===== src/rtl/issue_sequencer_if.sv =====
// issue_sequencer_if -- bundles the sequencer's ROM, decoder, ALU-compare,
// memory-completion and status signals.
//   master : the environment (ROM, decoder, ALU, memory, control)
//   slave  : the sequencer itself
// Signals:
//   start               begin execution at address 0
//   pc, fetch_en        ROM address and read strobe (data returns next cycle)
//   instr_in            ROM data
//   issue_valid/_instr  one-cycle issue pulse and the instruction to decode
//   cmp_valid/eq/gt     ALU compare result
//   mem_done            vector load/store completion
//   busy, halted        status
//   illegal             sticky illegal-opcode flag
//   retired             saturating executed-instruction counter
interface issue_sequencer_if #(
  parameter int unsigned ADDR_BITS  = 10,
  parameter int unsigned INSTR_BITS = 16
);
  logic                  start;
  logic [ADDR_BITS-1:0]  pc;
  logic                  fetch_en;
  logic [INSTR_BITS-1:0] instr_in;
  logic                  issue_valid;
  logic [INSTR_BITS-1:0] issue_instr;
  logic                  cmp_valid;
  logic                  cmp_eq;
  logic                  cmp_gt;
  logic                  mem_done;
  logic                  busy;
  logic                  halted;
  logic                  illegal;
  logic [15:0]           retired;

  modport master (
    output start, instr_in, cmp_valid, cmp_eq, cmp_gt, mem_done,
    input  pc, fetch_en, issue_valid, issue_instr, busy, halted, illegal, retired
  );

  modport slave (
    input  start, instr_in, cmp_valid, cmp_eq, cmp_gt, mem_done,
    output pc, fetch_en, issue_valid, issue_instr, busy, halted, illegal, retired
  );
endinterface


===== src/rtl/issue_sequencer.sv =====
// issue_sequencer -- fetches instructions from a ROM, resolves jumps and END
// locally, forwards everything else to the decoder, and stalls on compare
// results and vector memory completion.
// Ports:
//   clk  rising-edge clock
//   rst  synchronous active-high reset
//   bus  issue_sequencer_if.slave (see the interface file for signal list)
// Opcodes (instr[3:0]): CMP=0, J=1, VLD=4, VSTR=5, END=14, 15 flags illegal;
// everything else issues as a plain instruction.
// Jumps: cond = instr[15:14] (00 eq, 01 gt, 10 always, 11 !eq),
//        target = instr[13:4].
module issue_sequencer #(
  parameter int unsigned ADDR_BITS  = 10,
  parameter int unsigned INSTR_BITS = 16
) (
  input logic              clk,
  input logic              rst,
  issue_sequencer_if.slave bus
);

  typedef enum logic [2:0] {
    S_IDLE,
    S_FETCH,
    S_ISSUE,
    S_WAIT_CMP,
    S_WAIT_MEM,
    S_HALT
  } state_t;

  localparam logic [3:0] OP_CMP  = 4'd0;
  localparam logic [3:0] OP_J    = 4'd1;
  localparam logic [3:0] OP_VLD  = 4'd4;
  localparam logic [3:0] OP_VSTR = 4'd5;
  localparam logic [3:0] OP_END  = 4'd14;
  localparam logic [3:0] OP_ILL  = 4'd15;

  state_t                state_q, state_d;
  logic [ADDR_BITS-1:0]  pc_q, pc_d;
  logic                  eq_q, eq_d;
  logic                  gt_q, gt_d;
  logic                  illegal_q, illegal_d;
  logic                  halted_q, halted_d;
  logic [15:0]           retired_q, retired_d;
  logic                  issue_valid_q, issue_valid_d;
  logic [INSTR_BITS-1:0] issue_instr_q, issue_instr_d;

  logic [3:0]            opcode;
  logic [ADDR_BITS-1:0]  pc_inc;
  logic [ADDR_BITS-1:0]  target;
  logic                  taken;

  assign opcode = bus.instr_in[3:0];
  assign target = bus.instr_in[4 +: ADDR_BITS];
  // Natural ADDR_BITS-wide overflow gives the wrap from the top address to 0.
  assign pc_inc = pc_q + ADDR_BITS'(1);

  always_comb begin
    taken = 1'b0;
    case (bus.instr_in[15:14])
      2'b00:   taken = eq_q;
      2'b01:   taken = gt_q;
      2'b10:   taken = 1'b1;
      default: taken = ~eq_q;
    endcase
  end

  always_comb begin
    state_d       = state_q;
    pc_d          = pc_q;
    eq_d          = eq_q;
    gt_d          = gt_q;
    illegal_d     = illegal_q;
    halted_d      = halted_q;
    retired_d     = retired_q;
    issue_valid_d = 1'b0;
    issue_instr_d = issue_instr_q;

    case (state_q)
      S_IDLE, S_HALT: begin
        if (bus.start) begin
          pc_d      = '0;
          eq_d      = 1'b0;
          gt_d      = 1'b0;
          illegal_d = 1'b0;
          retired_d = '0;
          halted_d  = 1'b0;
          state_d   = S_FETCH;
        end
      end

      S_FETCH: state_d = S_ISSUE;

      S_ISSUE: begin
        // Every ISSUE exit retires, jumps and END included.
        retired_d = (retired_q == 16'hFFFF) ? retired_q : retired_q + 16'd1;
        case (opcode)
          OP_J: begin
            pc_d    = taken ? target : pc_inc;
            state_d = S_FETCH;
          end
          OP_CMP: begin
            issue_valid_d = 1'b1;
            issue_instr_d = bus.instr_in;
            pc_d          = pc_inc;
            state_d       = S_WAIT_CMP;
          end
          OP_VLD, OP_VSTR: begin
            issue_valid_d = 1'b1;
            issue_instr_d = bus.instr_in;
            pc_d          = pc_inc;
            state_d       = S_WAIT_MEM;
          end
          OP_END: begin
            halted_d = 1'b1;
            state_d  = S_HALT;
          end
          default: begin
            issue_valid_d = 1'b1;
            issue_instr_d = bus.instr_in;
            pc_d          = pc_inc;
            state_d       = S_FETCH;
            if (opcode == OP_ILL) illegal_d = 1'b1;
          end
        endcase
      end

      S_WAIT_CMP: begin
        if (bus.cmp_valid) begin
          eq_d    = bus.cmp_eq;
          gt_d    = bus.cmp_gt;
          state_d = S_FETCH;
        end
      end

      S_WAIT_MEM: begin
        if (bus.mem_done) state_d = S_FETCH;
      end

      default: state_d = S_IDLE;
    endcase
  end

  always_ff @(posedge clk) begin
    if (rst) begin
      state_q       <= S_IDLE;
      pc_q          <= '0;
      eq_q          <= 1'b0;
      gt_q          <= 1'b0;
      illegal_q     <= 1'b0;
      halted_q      <= 1'b0;
      retired_q     <= '0;
      issue_valid_q <= 1'b0;
      issue_instr_q <= '0;
    end else begin
      state_q       <= state_d;
      pc_q          <= pc_d;
      eq_q          <= eq_d;
      gt_q          <= gt_d;
      illegal_q     <= illegal_d;
      halted_q      <= halted_d;
      retired_q     <= retired_d;
      issue_valid_q <= issue_valid_d;
      issue_instr_q <= issue_instr_d;
    end
  end

  assign bus.pc          = pc_q;
  assign bus.fetch_en    = (state_q == S_FETCH);
  assign bus.issue_valid = issue_valid_q;
  assign bus.issue_instr = issue_instr_q;
  assign bus.busy        = (state_q != S_IDLE) && (state_q != S_HALT);
  assign bus.halted      = halted_q;
  assign bus.illegal     = illegal_q;
  assign bus.retired     = retired_q;

endmodule

===== src/flat_wrapper.sv =====
// flat-port wrapper written by rule: the top's interface ports become plain ports
module issue_sequencer_flat 
#(
  parameter int unsigned ADDR_BITS  = 10,
  parameter int unsigned INSTR_BITS = 16
)
  (clk, rst, bus_start, bus_instr_in, bus_cmp_valid, bus_cmp_eq, bus_cmp_gt, bus_mem_done, bus_pc, bus_fetch_en, bus_issue_valid, bus_issue_instr, bus_busy, bus_halted, bus_illegal, bus_retired);
  issue_sequencer_if #(.ADDR_BITS(ADDR_BITS), .INSTR_BITS(INSTR_BITS)) bus_i ();
  input logic clk;
  input logic rst;
  input wire logic [$bits(bus_i.start)-1:0] bus_start;
  input wire logic [$bits(bus_i.instr_in)-1:0] bus_instr_in;
  input wire logic [$bits(bus_i.cmp_valid)-1:0] bus_cmp_valid;
  input wire logic [$bits(bus_i.cmp_eq)-1:0] bus_cmp_eq;
  input wire logic [$bits(bus_i.cmp_gt)-1:0] bus_cmp_gt;
  input wire logic [$bits(bus_i.mem_done)-1:0] bus_mem_done;
  output wire logic [$bits(bus_i.pc)-1:0] bus_pc;
  output wire logic [$bits(bus_i.fetch_en)-1:0] bus_fetch_en;
  output wire logic [$bits(bus_i.issue_valid)-1:0] bus_issue_valid;
  output wire logic [$bits(bus_i.issue_instr)-1:0] bus_issue_instr;
  output wire logic [$bits(bus_i.busy)-1:0] bus_busy;
  output wire logic [$bits(bus_i.halted)-1:0] bus_halted;
  output wire logic [$bits(bus_i.illegal)-1:0] bus_illegal;
  output wire logic [$bits(bus_i.retired)-1:0] bus_retired;
  assign bus_i.start = bus_start;
  assign bus_i.instr_in = bus_instr_in;
  assign bus_i.cmp_valid = bus_cmp_valid;
  assign bus_i.cmp_eq = bus_cmp_eq;
  assign bus_i.cmp_gt = bus_cmp_gt;
  assign bus_i.mem_done = bus_mem_done;
  assign bus_pc = bus_i.pc;
  assign bus_fetch_en = bus_i.fetch_en;
  assign bus_issue_valid = bus_i.issue_valid;
  assign bus_issue_instr = bus_i.issue_instr;
  assign bus_busy = bus_i.busy;
  assign bus_halted = bus_i.halted;
  assign bus_illegal = bus_i.illegal;
  assign bus_retired = bus_i.retired;
  issue_sequencer #(.ADDR_BITS(ADDR_BITS), .INSTR_BITS(INSTR_BITS)) u_core (.clk(clk), .rst(rst), .bus(bus_i));
endmodule

===== config.mk =====
export PLATFORM = asap7
export DESIGN_NAME = issue_sequencer_flat
export DESIGN_NICKNAME = d
export VERILOG_FILES = /design/src/rtl/issue_sequencer_if.sv /design/src/rtl/issue_sequencer.sv /design/src/flat_wrapper.sv
export SDC_FILE = /design/constraint.sdc
export NUM_CORES = 1
export LEC_CHECK = 0
export BUFFER_PORTS_ARGS = -buffer_cell BUFx3_ASAP7_75t_R
export CORE_MARGIN = 1
export CORE_UTILIZATION = 55
export CORNER = WC
export CTS_CLUSTER_DIAMETER = 5
export DETAILED_ROUTE_END_ITERATION = 8
export PLACE_DENSITY = 0.79
export RECOVER_POWER = 50
export SLEW_MARGIN = 40
export SYNTH_ARGS = -nofsm -noshare
export SYNTH_HDL_FRONTEND = slang
export SYNTH_SLANG_ARGS = --single-unit

===== constraint.sdc =====
# times in ps, capacitances in fF
create_clock -name clk -period 1260 [get_ports clk]
set_input_delay 189 -clock clk [delete_from_list [all_inputs] [get_ports clk]]
set_output_delay 189 -clock clk [all_outputs]
set_load 1 [all_outputs]

==> results.cfg, run 1 <==
[run_status]
outcome = finished clean

[placed_design]
gp_congestion = 0.571
dp_hpwl_um = 634
placed_cell_area_um2 = 48.1
port_buffers = 69
pre_cts_ws_ps = 689

[pwr]
powerDensity_nw_per_um2 = 1540
total_power_w = 0.0000741
ir_worst_vdd_mv = 0.638
p_leak_nw = 667

[setup_path]
start_kind = register
end_kind = output port
critPathKind = reg2out
critPathMaxFanout = 11
worstPathRequired_ps = 1071
r2r_start = u_core.state_q[2]
reg2reg_depth = 5
cp.arrival_ps = 383
r2r-end = u_core.bus.issue_instr[4]
regToRegSetupSlack_ps = 738

[synth]
synthTopCellsByCount = 59 x INVx1, 50 x DFFHQNx1, 27 x OA21x2
yosys_warnings = 1
syn_area_um2 = 43.1
yosysMostFrequentCell = INVx1
synthCells = 368
yosys-top-cells-area = DFFHQNx1 34%, OA21x2 6.4%, INVx1 6.0%
mappedNetlistNets = 391
ys_seq_elements = 50
post-synth-top-area-cell = DFFHQNx1
avgSynthCellArea_um2 = 0.117
ys.flop_type = DFFHQNx1
synth_top_area_share_pct = 33.8
synth-seq-area-share_pct = 33.8
async_flop_share_pct = 0
synth_cell_type_count = 34

[worst_hold_path]
holdPathStages = 1
hp-class = reg2reg
hold_path_startpoint = u_core.bus.halted
whs_endpoint = u_core.bus.halted

[detailed_routing]
drt-initial-drc-count = 91
drc = 0
drt_first_pass_iters = 3
vias_per_cell = 6.97
drt-wirelength-per-cell_um = 1.78
antenna_left = 0
num_vias = 3298
wirelength_um = 841

[floorplan]
die_h_um = 10.9
core_region_area_um2 = 76.0
rows = 32
initial_core_util_pct = 56.7
die_x_um = 10.9
num_io_pins = 70
dieArea_um2 = 118

[clock_tree]
clock_path_buffers = 2
clock-sinks = 50
post_cts_resize_count = 0
path_clk_slew_ps = 69
cts_tree = built
cts_buffers = 5
holdBufCountCts = 0
cts_root_buffer = BUFx2
cts_setup_buffers = 0
cts_max_level = 2
clk_latency_ps = 85

[timing]
final.setup.worst_slack_ps = 688
drv_slew = 0
setup_viol = 0
setup_tns_ps = 0
tightest_slew_ps = 198
finalClockSkew_ps = 9.26
clock.fmax_mhz = 1750
min_period_ps = 572
timing.final.crit_share_pct = 45.4
hold_viol = 0
rsz0062_at_grt = no
slew_headroom_pct = 38.1

[grt]
grt_util_all_layers_pct = 8.65
grt_overflow = 0
grt_pass1_wl_um = 1380
grt_start_max_net_pins = 25
grt_pass1_vias = 3037

[finish]
syn_to_final_growth_pct = 11.6
drive_above_1_share_pct = 40.3
nets = 431
num_antenna_cells = 0
final_area_um2 = 48.2

[run]
maxCapViolCount = 0
[cell families after synthesis]
group / count (synthesis) / share of synthesized area (%)
flops: 50 / 33.8
simple gates: 118 / 25.3
xor+xnor: 1 / 0.372
buf+inv: 96 / 13.0
compound gates: 103 / 27.5
[cell usage in the layout, fill, tap and decap left out, types with 2 or more instances in the layout]
| cell type | n |
|---|---|
| OA211x2 | 22 |
| AND2x2 | 17 |
| AND3x1 | 18 |
| OR5x1 | 4 |
| AND5x1 | 2 |
| BUFx3 | 39 |
| BUFx4f | 3 |
| OAI21x1 | 4 |
| AO21x1 | 14 |
| OA21x2 | 27 |
| AOI21x1 | 9 |
| OR3x1 | 24 |
| BUFx2 | 36 |
| AOI221x1 | 3 |
| OR4x1 | 4 |
| INVx1 | 59 |
| DFFHQNx1 | 50 |
| AOI211x1 | 2 |
| NOR2x1 | 16 |
| OR2x2 | 16 |
| AO32x1 | 16 |
| NAND2x1 | 14 |
[worst max path at each step]
| stage | start | endpoint | slack [ps] |
|---|---|---|---|
| 6_report | u_core.state_q[2] | bus_busy | 688 |
| 5_1_grt | u_core.state_q[2] | bus_busy | 668 |
| 4_1_cts | u_core.state_q[2] | bus_busy | 686 |
| 3_5_place_dp | rst | u_core.bus.pc[9] | 689 |
| 3_3_place_gp | rst | u_core.bus.pc[9] | 695 |
| 2_1_floorplan | bus_instr_in[2] | u_core.bus.issue_instr[11] | 747 |
[per-stage QoR]
| stage | hold WS [ps] | cells | util [%] |
|---|---|---|---|
| after floorplan | 76.0 | 368 | - |
| after global placement | 78.7 | 465 | 63.2 |
| after detailed placement | 79.0 | 465 | 63.2 |
| final | 77.8 | 473 | 63.3 |
| after CTS | 78.1 | 473 | 64.2 |
| after global routing | 82.3 | 473 | 63.3 |
[area by class of cell]
type / instances / area [um2]
Tap cell: 64 / 1.87
Sequential cell: 50 / 14.6
Inverter: 59 / 2.58
Fill cell: 461 / 27.9
Multi-Input combinational cell: 222 / 22.7
Clock buffer: 8 / 0.714
Timing Repair Buffer: 70 / 5.67
[metal layers]
| metal | track usage, % | routed length, um | vias to the layer above |
|---|---|---|---|
| M7 | 0 | 0 | - |
| M6 | 0 | 0 | 0 |
| M5 | 2.36 | 26 | 0 |
| M4 | 2.88 | 89 | 40 |
| M3 | 16.3 | 388 | 197 |
| M2 | 20.7 | 337 | 1725 |
| M1 | - | - | 1336 |
[registers in the layout (all words and copies together), names as in the netlist]
name                    cells
u_core.bus.issue_valid      1
u_core.bus.pc              10
u_core.gt_q                 1
u_core.bus.retired         16
u_core.bus.illegal          1
u_core.bus.issue_instr     16
u_core.state_q              3
u_core.eq_q                 1
u_core.bus.halted           1
[power breakdown]
part | switching (W) | leakage [nW] | internal, W | total [W]
registers | 0.00000106 | 128 | 0.0000390 | 0.0000402
logic | 0.00000798 | 528 | 0.00000727 | 0.0000158
clock network | 0.0000115 | 10.4 | 0.00000657 | 0.0000181
[critical path, cell delays in order, from the launching register on]
cell      delay (ps)
DFFHQNx1         142
AND2x2            63
OA21x2            41
INVx1             20
BUFx3             30
(Power assumes the default switching activity.)
==> run 2, diff against run 1 <==
--- a/config.mk
+++ b/config.mk
@@ -5,6 +5,7 @@
 export SDC_FILE = /design/constraint.sdc
 export NUM_CORES = 1
 export LEC_CHECK = 0
+export ABC_AREA = 1
 export BUFFER_PORTS_ARGS = -buffer_cell BUFx3_ASAP7_75t_R
 export CORE_MARGIN = 1
 export CORE_UTILIZATION = 55
==> constraint.sdc (replaced) <==
# times in ps, capacitances in fF
create_clock -name clk -period 570 [get_ports clk]
set_input_delay 85.5 -clock clk [delete_from_list [all_inputs] [get_ports clk]]
set_output_delay 85.5 -clock clk [all_outputs]
set_load 1 [all_outputs]
==> results.cfg, run 2 <==
[run_status]
outcome = finished clean

[pwr]
pwr-share-clk_pct = 21.3
pwr-share-seq_pct = 47.0
netSwitchingFraction_pct = 34.3
p_leak_nw = 678
p_sw_w = 0.0000686
cellInternalPower_w = 0.000131
p_comb_share_pct = 31.7
powerDensity_nw_per_um2 = 3770
ir_worst_vdd_mv = 1.15

[timing]
setup_tns_ps = 0
drv_slew = 0
clock.fmax_mhz = 2130
rsz0062_at_grt = no
finalClockSkew_ps = 8.24
tightest_slew_ps = 131
setup_viol = 0
slew_headroom_pct = 59.2
timing.final.crit_share_pct = 82.5
hold_viol = 0
min_period_ps = 470

[setup_path]
cp.arrival_ps = 385
cpLargestDelayFamily = flip-flops
crit_buf_inv = 3
critPathMaxFanout = 4
end_kind = output port
start_kind = register
path_cells = INVx1 -> NOR2x1 -> NOR2x1 -> INVx1 -> BUFx3
regToRegSetupSlack_ps = 107
cpMaxStageDelayCell = DFFHQNx1
worstPathRequired_ps = 485
max_stage_delay_ps = 117
critPathKind = reg2out

[synth]
async_flop_share_pct = 0
synth_cell_type_count = 21
synth-seq-area-share_pct = 32.1
synth_top_area_share_pct = 32.1
ys_seq_elements = 50
synthTopCellsByCount = 78 x INVx1, 50 x DFFHQNx1, 48 x NAND2x1
ys.flop_type = DFFHQNx1
synthAdderAreaFrac_pct = 0
syn_area_um2 = 45.4
mappedNetlistNets = 410
yosys-top-cells-area = DFFHQNx1 32%, AOI21x1 12%, NAND2x1 9.3%
yosys_warnings = 1
post-synth-top-area-cell = DFFHQNx1
synth-xor-area-share_pct = 3.53
synth-compound-area-share_pct = 27.9
yosysMostFrequentCell = INVx1
synthCells = 387
avgSynthCellArea_um2 = 0.117
synth_comb_area_leader = compound AO/OA/AOI/OAI gates
synth-simple-area-share_pct = 25.4

[grt]
grt_pass1_vias = 3176
grt_start_max_net_pins = 22
grt_overflow = 0
grt_util_all_layers_pct = 8.61
grt_pass1_wl_um = 1400

[finish]
layout_common_cells = 80 x INVx1, 54 x BUFx2, 50 x DFFHQNx1, 48 x NAND2x1, 47 x AOI21x1
syn_to_final_growth_pct = 17.1
final_area_um2 = 53.1
drive_above_1_share_pct = 25.5
nets = 480
final_cells = 524
final_common_cell = INVx1
num_antenna_cells = 0

[floorplan]
rows = 33
core_region_area_um2 = 80.4
die_h_um = 11.1
dieArea_um2 = 123
num_io_pins = 70
die_x_um = 11.1
initial_core_util_pct = 56.5

[detailed_routing]
drt-initial-drc-count = 29
vias_per_cell = 6.21
drt-wirelength-per-cell_um = 1.60
num_vias = 3252
wirelength_um = 837
drc = 0
antenna_left = 0
drt_first_pass_iters = 3

[clock_tree]
cts_max_level = 2
clock_path_buffers = 2
path_clk_slew_ps = 70
clock-sinks = 50
cts_tree = built
clk_latency_ps = 86
holdBufCountCts = 0
cts_setup_buffers = 0
post_cts_resize_count = 0
cts_root_buffer = BUFx2
cts_buffers = 5

[placed_design]
placed_cell_area_um2 = 52.8
gp_congestion = 0.521
port_buffers = 69
dp.cells = 514
dp_hpwl_um = 666

[run]
maxCapViolCount = 0

[worst_hold_path]
hp-class = in2reg
==> run 2: changes by cell type after synthesis, sizes merged, moves of 22 or more <==
cell | previous run | this run
AOI21 | 9 | 47
INV | 59 | 81
NAND2 | 14 | 48
NOR2 | 16 | 44
OA211 | 22 | 0
OAI21 | 4 | 36
==> run 2: worst paths after layout <==
| kind | startpoint | endpoint | cells past startpoint |
|---|---|---|---|
| max | u_core.state_q[0] | bus_busy | 5 |
| min | bus_instr_in[4] | u_core.bus.pc[0] | 3 |
| min reg2reg | u_core.bus.illegal | u_core.bus.illegal | 1 |
| max reg2reg | u_core.state_q[1] | u_core.bus.issue_instr[10] | 8 |
==> run 2: stage by stage <==
stage	util, %	setup WS [ps]	hold WS [ps]	power (W)
floorplan	-	171	76.3	0.000147
CTS	66.6	101	21.8	0.000202
finish	66.1	99.6	21.9	0.000200
global placement	65.1	102	84.5	0.000160
global route	66.1	79.7	17.6	0.000207
detailed placement	65.7	126	85.5	0.000163
==> run 2: final cells by class <==
class / instances / area, um2
Fill cell: 487 / 27.2
Multi-Input combinational cell: 240 / 25.8
Sequential cell: 50 / 14.6
Timing Repair Buffer: 79 / 6.50
Inverter: 81 / 3.56
Tap cell: 66 / 1.92
Clock buffer: 8 / 0.758
==> run 2: logic make-up (layout without fill, tap and decap cells) <==
logic type             Yosys count  count (layout)
AND/OR/NAND/NOR                124             124
AO/OA/AOI/OAI                  106             106
flip-flops                      50              50
buffers and inverters           97             168
XOR/XNOR                        10              10
==> run 2: metal layers <==
metal | global-route usage (%) | up-vias | routed length, um
M7 | 0 | - | 0
M6 | 0 | 0 | 0
M5 | 2.46 | 0 | 29
M4 | 2.63 | 43 | 62
M3 | 17.6 | 150 | 406
M2 | 19.1 | 1717 | 338
M1 | - | 1342 | -
==> run 2: worst min-delay path, delay by kind of cell <==
kind / cells / cell delay [ps]
buffers and inverters: 1 / 24
AO/OA/AOI/OAI: 2 / 31
==> run 2: power by group through the flow <==
stage	Combinational (W)	Sequential, W	Clock (W)
after detailed placement	0.0000649	0.0000977	0
after global routing	0.0000670	0.0000945	0.0000451
after CTS	0.0000652	0.0000942	0.0000430
final	0.0000636	0.0000941	0.0000426
after floorplan	0.0000494	0.0000974	0
after global placement	0.0000627	0.0000976	0
==> run 3, diff against run 2 <==
--- a/config.mk
+++ b/config.mk
@@ -5,7 +5,7 @@
 export SDC_FILE = /design/constraint.sdc
 export NUM_CORES = 1
 export LEC_CHECK = 0
-export ABC_AREA = 1
+export ABC_AREA = 0
 export BUFFER_PORTS_ARGS = -buffer_cell BUFx3_ASAP7_75t_R
 export CORE_MARGIN = 1
 export CORE_UTILIZATION = 55
==> constraint.sdc (replaced) <==
# times in ps, capacitances in fF
create_clock -name clk -period 456 [get_ports clk]
set_input_delay 68.4 -clock clk [delete_from_list [all_inputs] [get_ports clk]]
set_output_delay 68.4 -clock clk [all_outputs]
set_load 1 [all_outputs]
==> results.cfg, run 3 (synthesis gave the netlist of run 1 again) <==
[detailed_routing]
m2Wirelength_um = 359
antenna_left = 0
vias_per_cell = 7.06
drt-wirelength-per-cell_um = 1.82
num_vias = 3453
route.m3.wl_um = 415
m4_length_um = 83
drt-initial-drc-count = 86
drt_first_pass_iters = 4
wirelength_um = 888
drc = 0

[placed_design]
pre_cts_ws_ps = 35.4
dp_hpwl_um = 664
gp_congestion = 0.588
port_buffers = 69

[setup_path]
start_kind = register
worstPathRequired_ps = 519
end_kind = register
crit_buf_inv = 0
cpMaxStageDelayCell = DFFHQNx1
path_common_cell = OR4x1
cpLargestDelayFamily = simple AND/OR/NAND/NOR gates
critPathMaxFanout = 8
max_stage_delay_ps = 108
cp.arrival_ps = 500
critPathKind = reg2reg
path_cells = OR4x1 -> OR2x2 -> OR4x1 -> OR3x1 -> AOI221x1

[timing]
setup_viol = 0
rsz0062_at_grt = no
tightest_slew_ps = 152
setup_tns_ps = 0
hold_viol = 0
clock.fmax_mhz = 2290
finalClockSkew_ps = 9.52
final.setup.worst_slack_ps = 18.4
min_period_ps = 438
slew_headroom_pct = 52.4
timing.final.crit_share_pct = 96.0
drv_slew = 0

[grt]
grt_overflow = 0
grt_pass1_wl_um = 1470
grt_start_max_net_pins = 24
grt_pass1_vias = 3271
grt_util_all_layers_pct = 9.23

[pwr]
powerDensity_nw_per_um2 = 4110
pwr-share-seq_pct = 54.3
p_leak_nw = 678
cellInternalPower_w = 0.000143
netSwitchingFraction_pct = 29.1
pwr-share-clk_pct = 23.1
p_sw_w = 0.0000590
p_comb_share_pct = 22.6
ir_worst_vdd_mv = 1.67

[clock_tree]
clk_latency_ps = 89
holdBufCountCts = 0
cts_root_buffer = BUFx2
clock_path_buffers = 2
clock-sinks = 50
post_cts_resize_count = 0
cts_buffers = 5
cts_max_level = 2
cts_setup_buffers = 0
path_clk_slew_ps = 69
cts_tree = built

[finish]
layout_common_cells = 64 x BUFx2, 59 x INVx1, 50 x DFFHQNx1, 27 x OA21x2, 27 x BUFx3
fill_cells = 443
num_antenna_cells = 0
drive_above_1_share_pct = 43.1
final_common_cell = BUFx2
syn_to_final_growth_pct = 14.2
nets = 447

[floorplan]
dieArea_um2 = 118
core_region_area_um2 = 76.0
initial_core_util_pct = 56.7
die_h_um = 10.9
rows = 32
num_io_pins = 70
die_x_um = 10.9

[run_status]
outcome = finished clean

[run]
maxCapViolCount = 0

[worst_hold_path]
hp-class = in2reg
-- run 3: changes by cell type in the layout (fill, tap and decap cells not counted), sizes merged, moves of 9 or more --
cell / delta
OA21: +19
INV: -20
NAND2: -34
AO21: +9
AO32: +16
OAI21: -32
NOR2: -28
OA211: +22
OR3: +18
AOI21: -38
OR2: +16
XOR2: -10
-- run 3: area by class of cell --
type | instances | area [um2] | area share, %
clock buffers | 6 | 0.481 | 0.977
clock inverters | 2 | 0.146 | 0.296
inverters | 59 | 2.58 | 5.24
multi-input cells | 222 | 22.9 | 46.6
flip-flops and latches | 50 | 14.6 | 29.6
well taps | 64 | 1.87 | 3.79
repair buffers | 86 | 6.66 | 13.5
-- run 3: final timing paths --
check	from	to	slack (ps)	depth (start not counted)
max	u_core.bus.retired[2]	u_core.bus.retired[12]	18	5
min	bus_cmp_gt	u_core.gt_q	6	3
max reg2reg	u_core.bus.retired[2]	u_core.bus.retired[12]	18	5
min reg2reg	u_core.bus.halted	u_core.bus.halted	79	1
-- run 3: stage by stage --
step / power (W) / instances / hold slack, ps / instance area (um2) / util [%]
5_1_grt: 0.000209 / 489 / 1.22 / 49.3 / 64.8
6_report: 0.000202 / 489 / 5.50 / 49.3 / 64.8
3_3_place_gp: 0.000160 / 481 / 78.7 / 49.3 / 64.8
4_1_cts: 0.000203 / 489 / 4.28 / 49.9 / 65.6
3_5_place_dp: 0.000161 / 481 / 79.6 / 49.3 / 64.8
2_1_floorplan: 0.000151 / 368 / 76.0 / 43.1 / -
-- run 3: routing by layer --
layer | share of wire [%] | track usage [%]
M6 | 0 | 0
M7 | 0 | 0
M3 | 47 | 17.9
M4 | 9.3 | 2.47
M5 | 3.3 | 2.57
M2 | 40 | 21.9
-- run 3: worst register-to-register path, delay by kind of cell, from the launching register on --
family             cells  stage delay (ps)
and+or+nand+nor        4              282
AOI/OAI and AO/OA      1               25
DFF                    1              108
-- run 3: power by group through the flow --
stage	sequential (W)	clock (W)	combinational [W]
global placement	0.000114	0	0.0000464
detailed placement	0.000114	0	0.0000467
global route	0.000110	0.0000506	0.0000480
floorplan	0.000114	0	0.0000371
finish	0.000110	0.0000468	0.0000458
CTS	0.000110	0.0000467	0.0000468
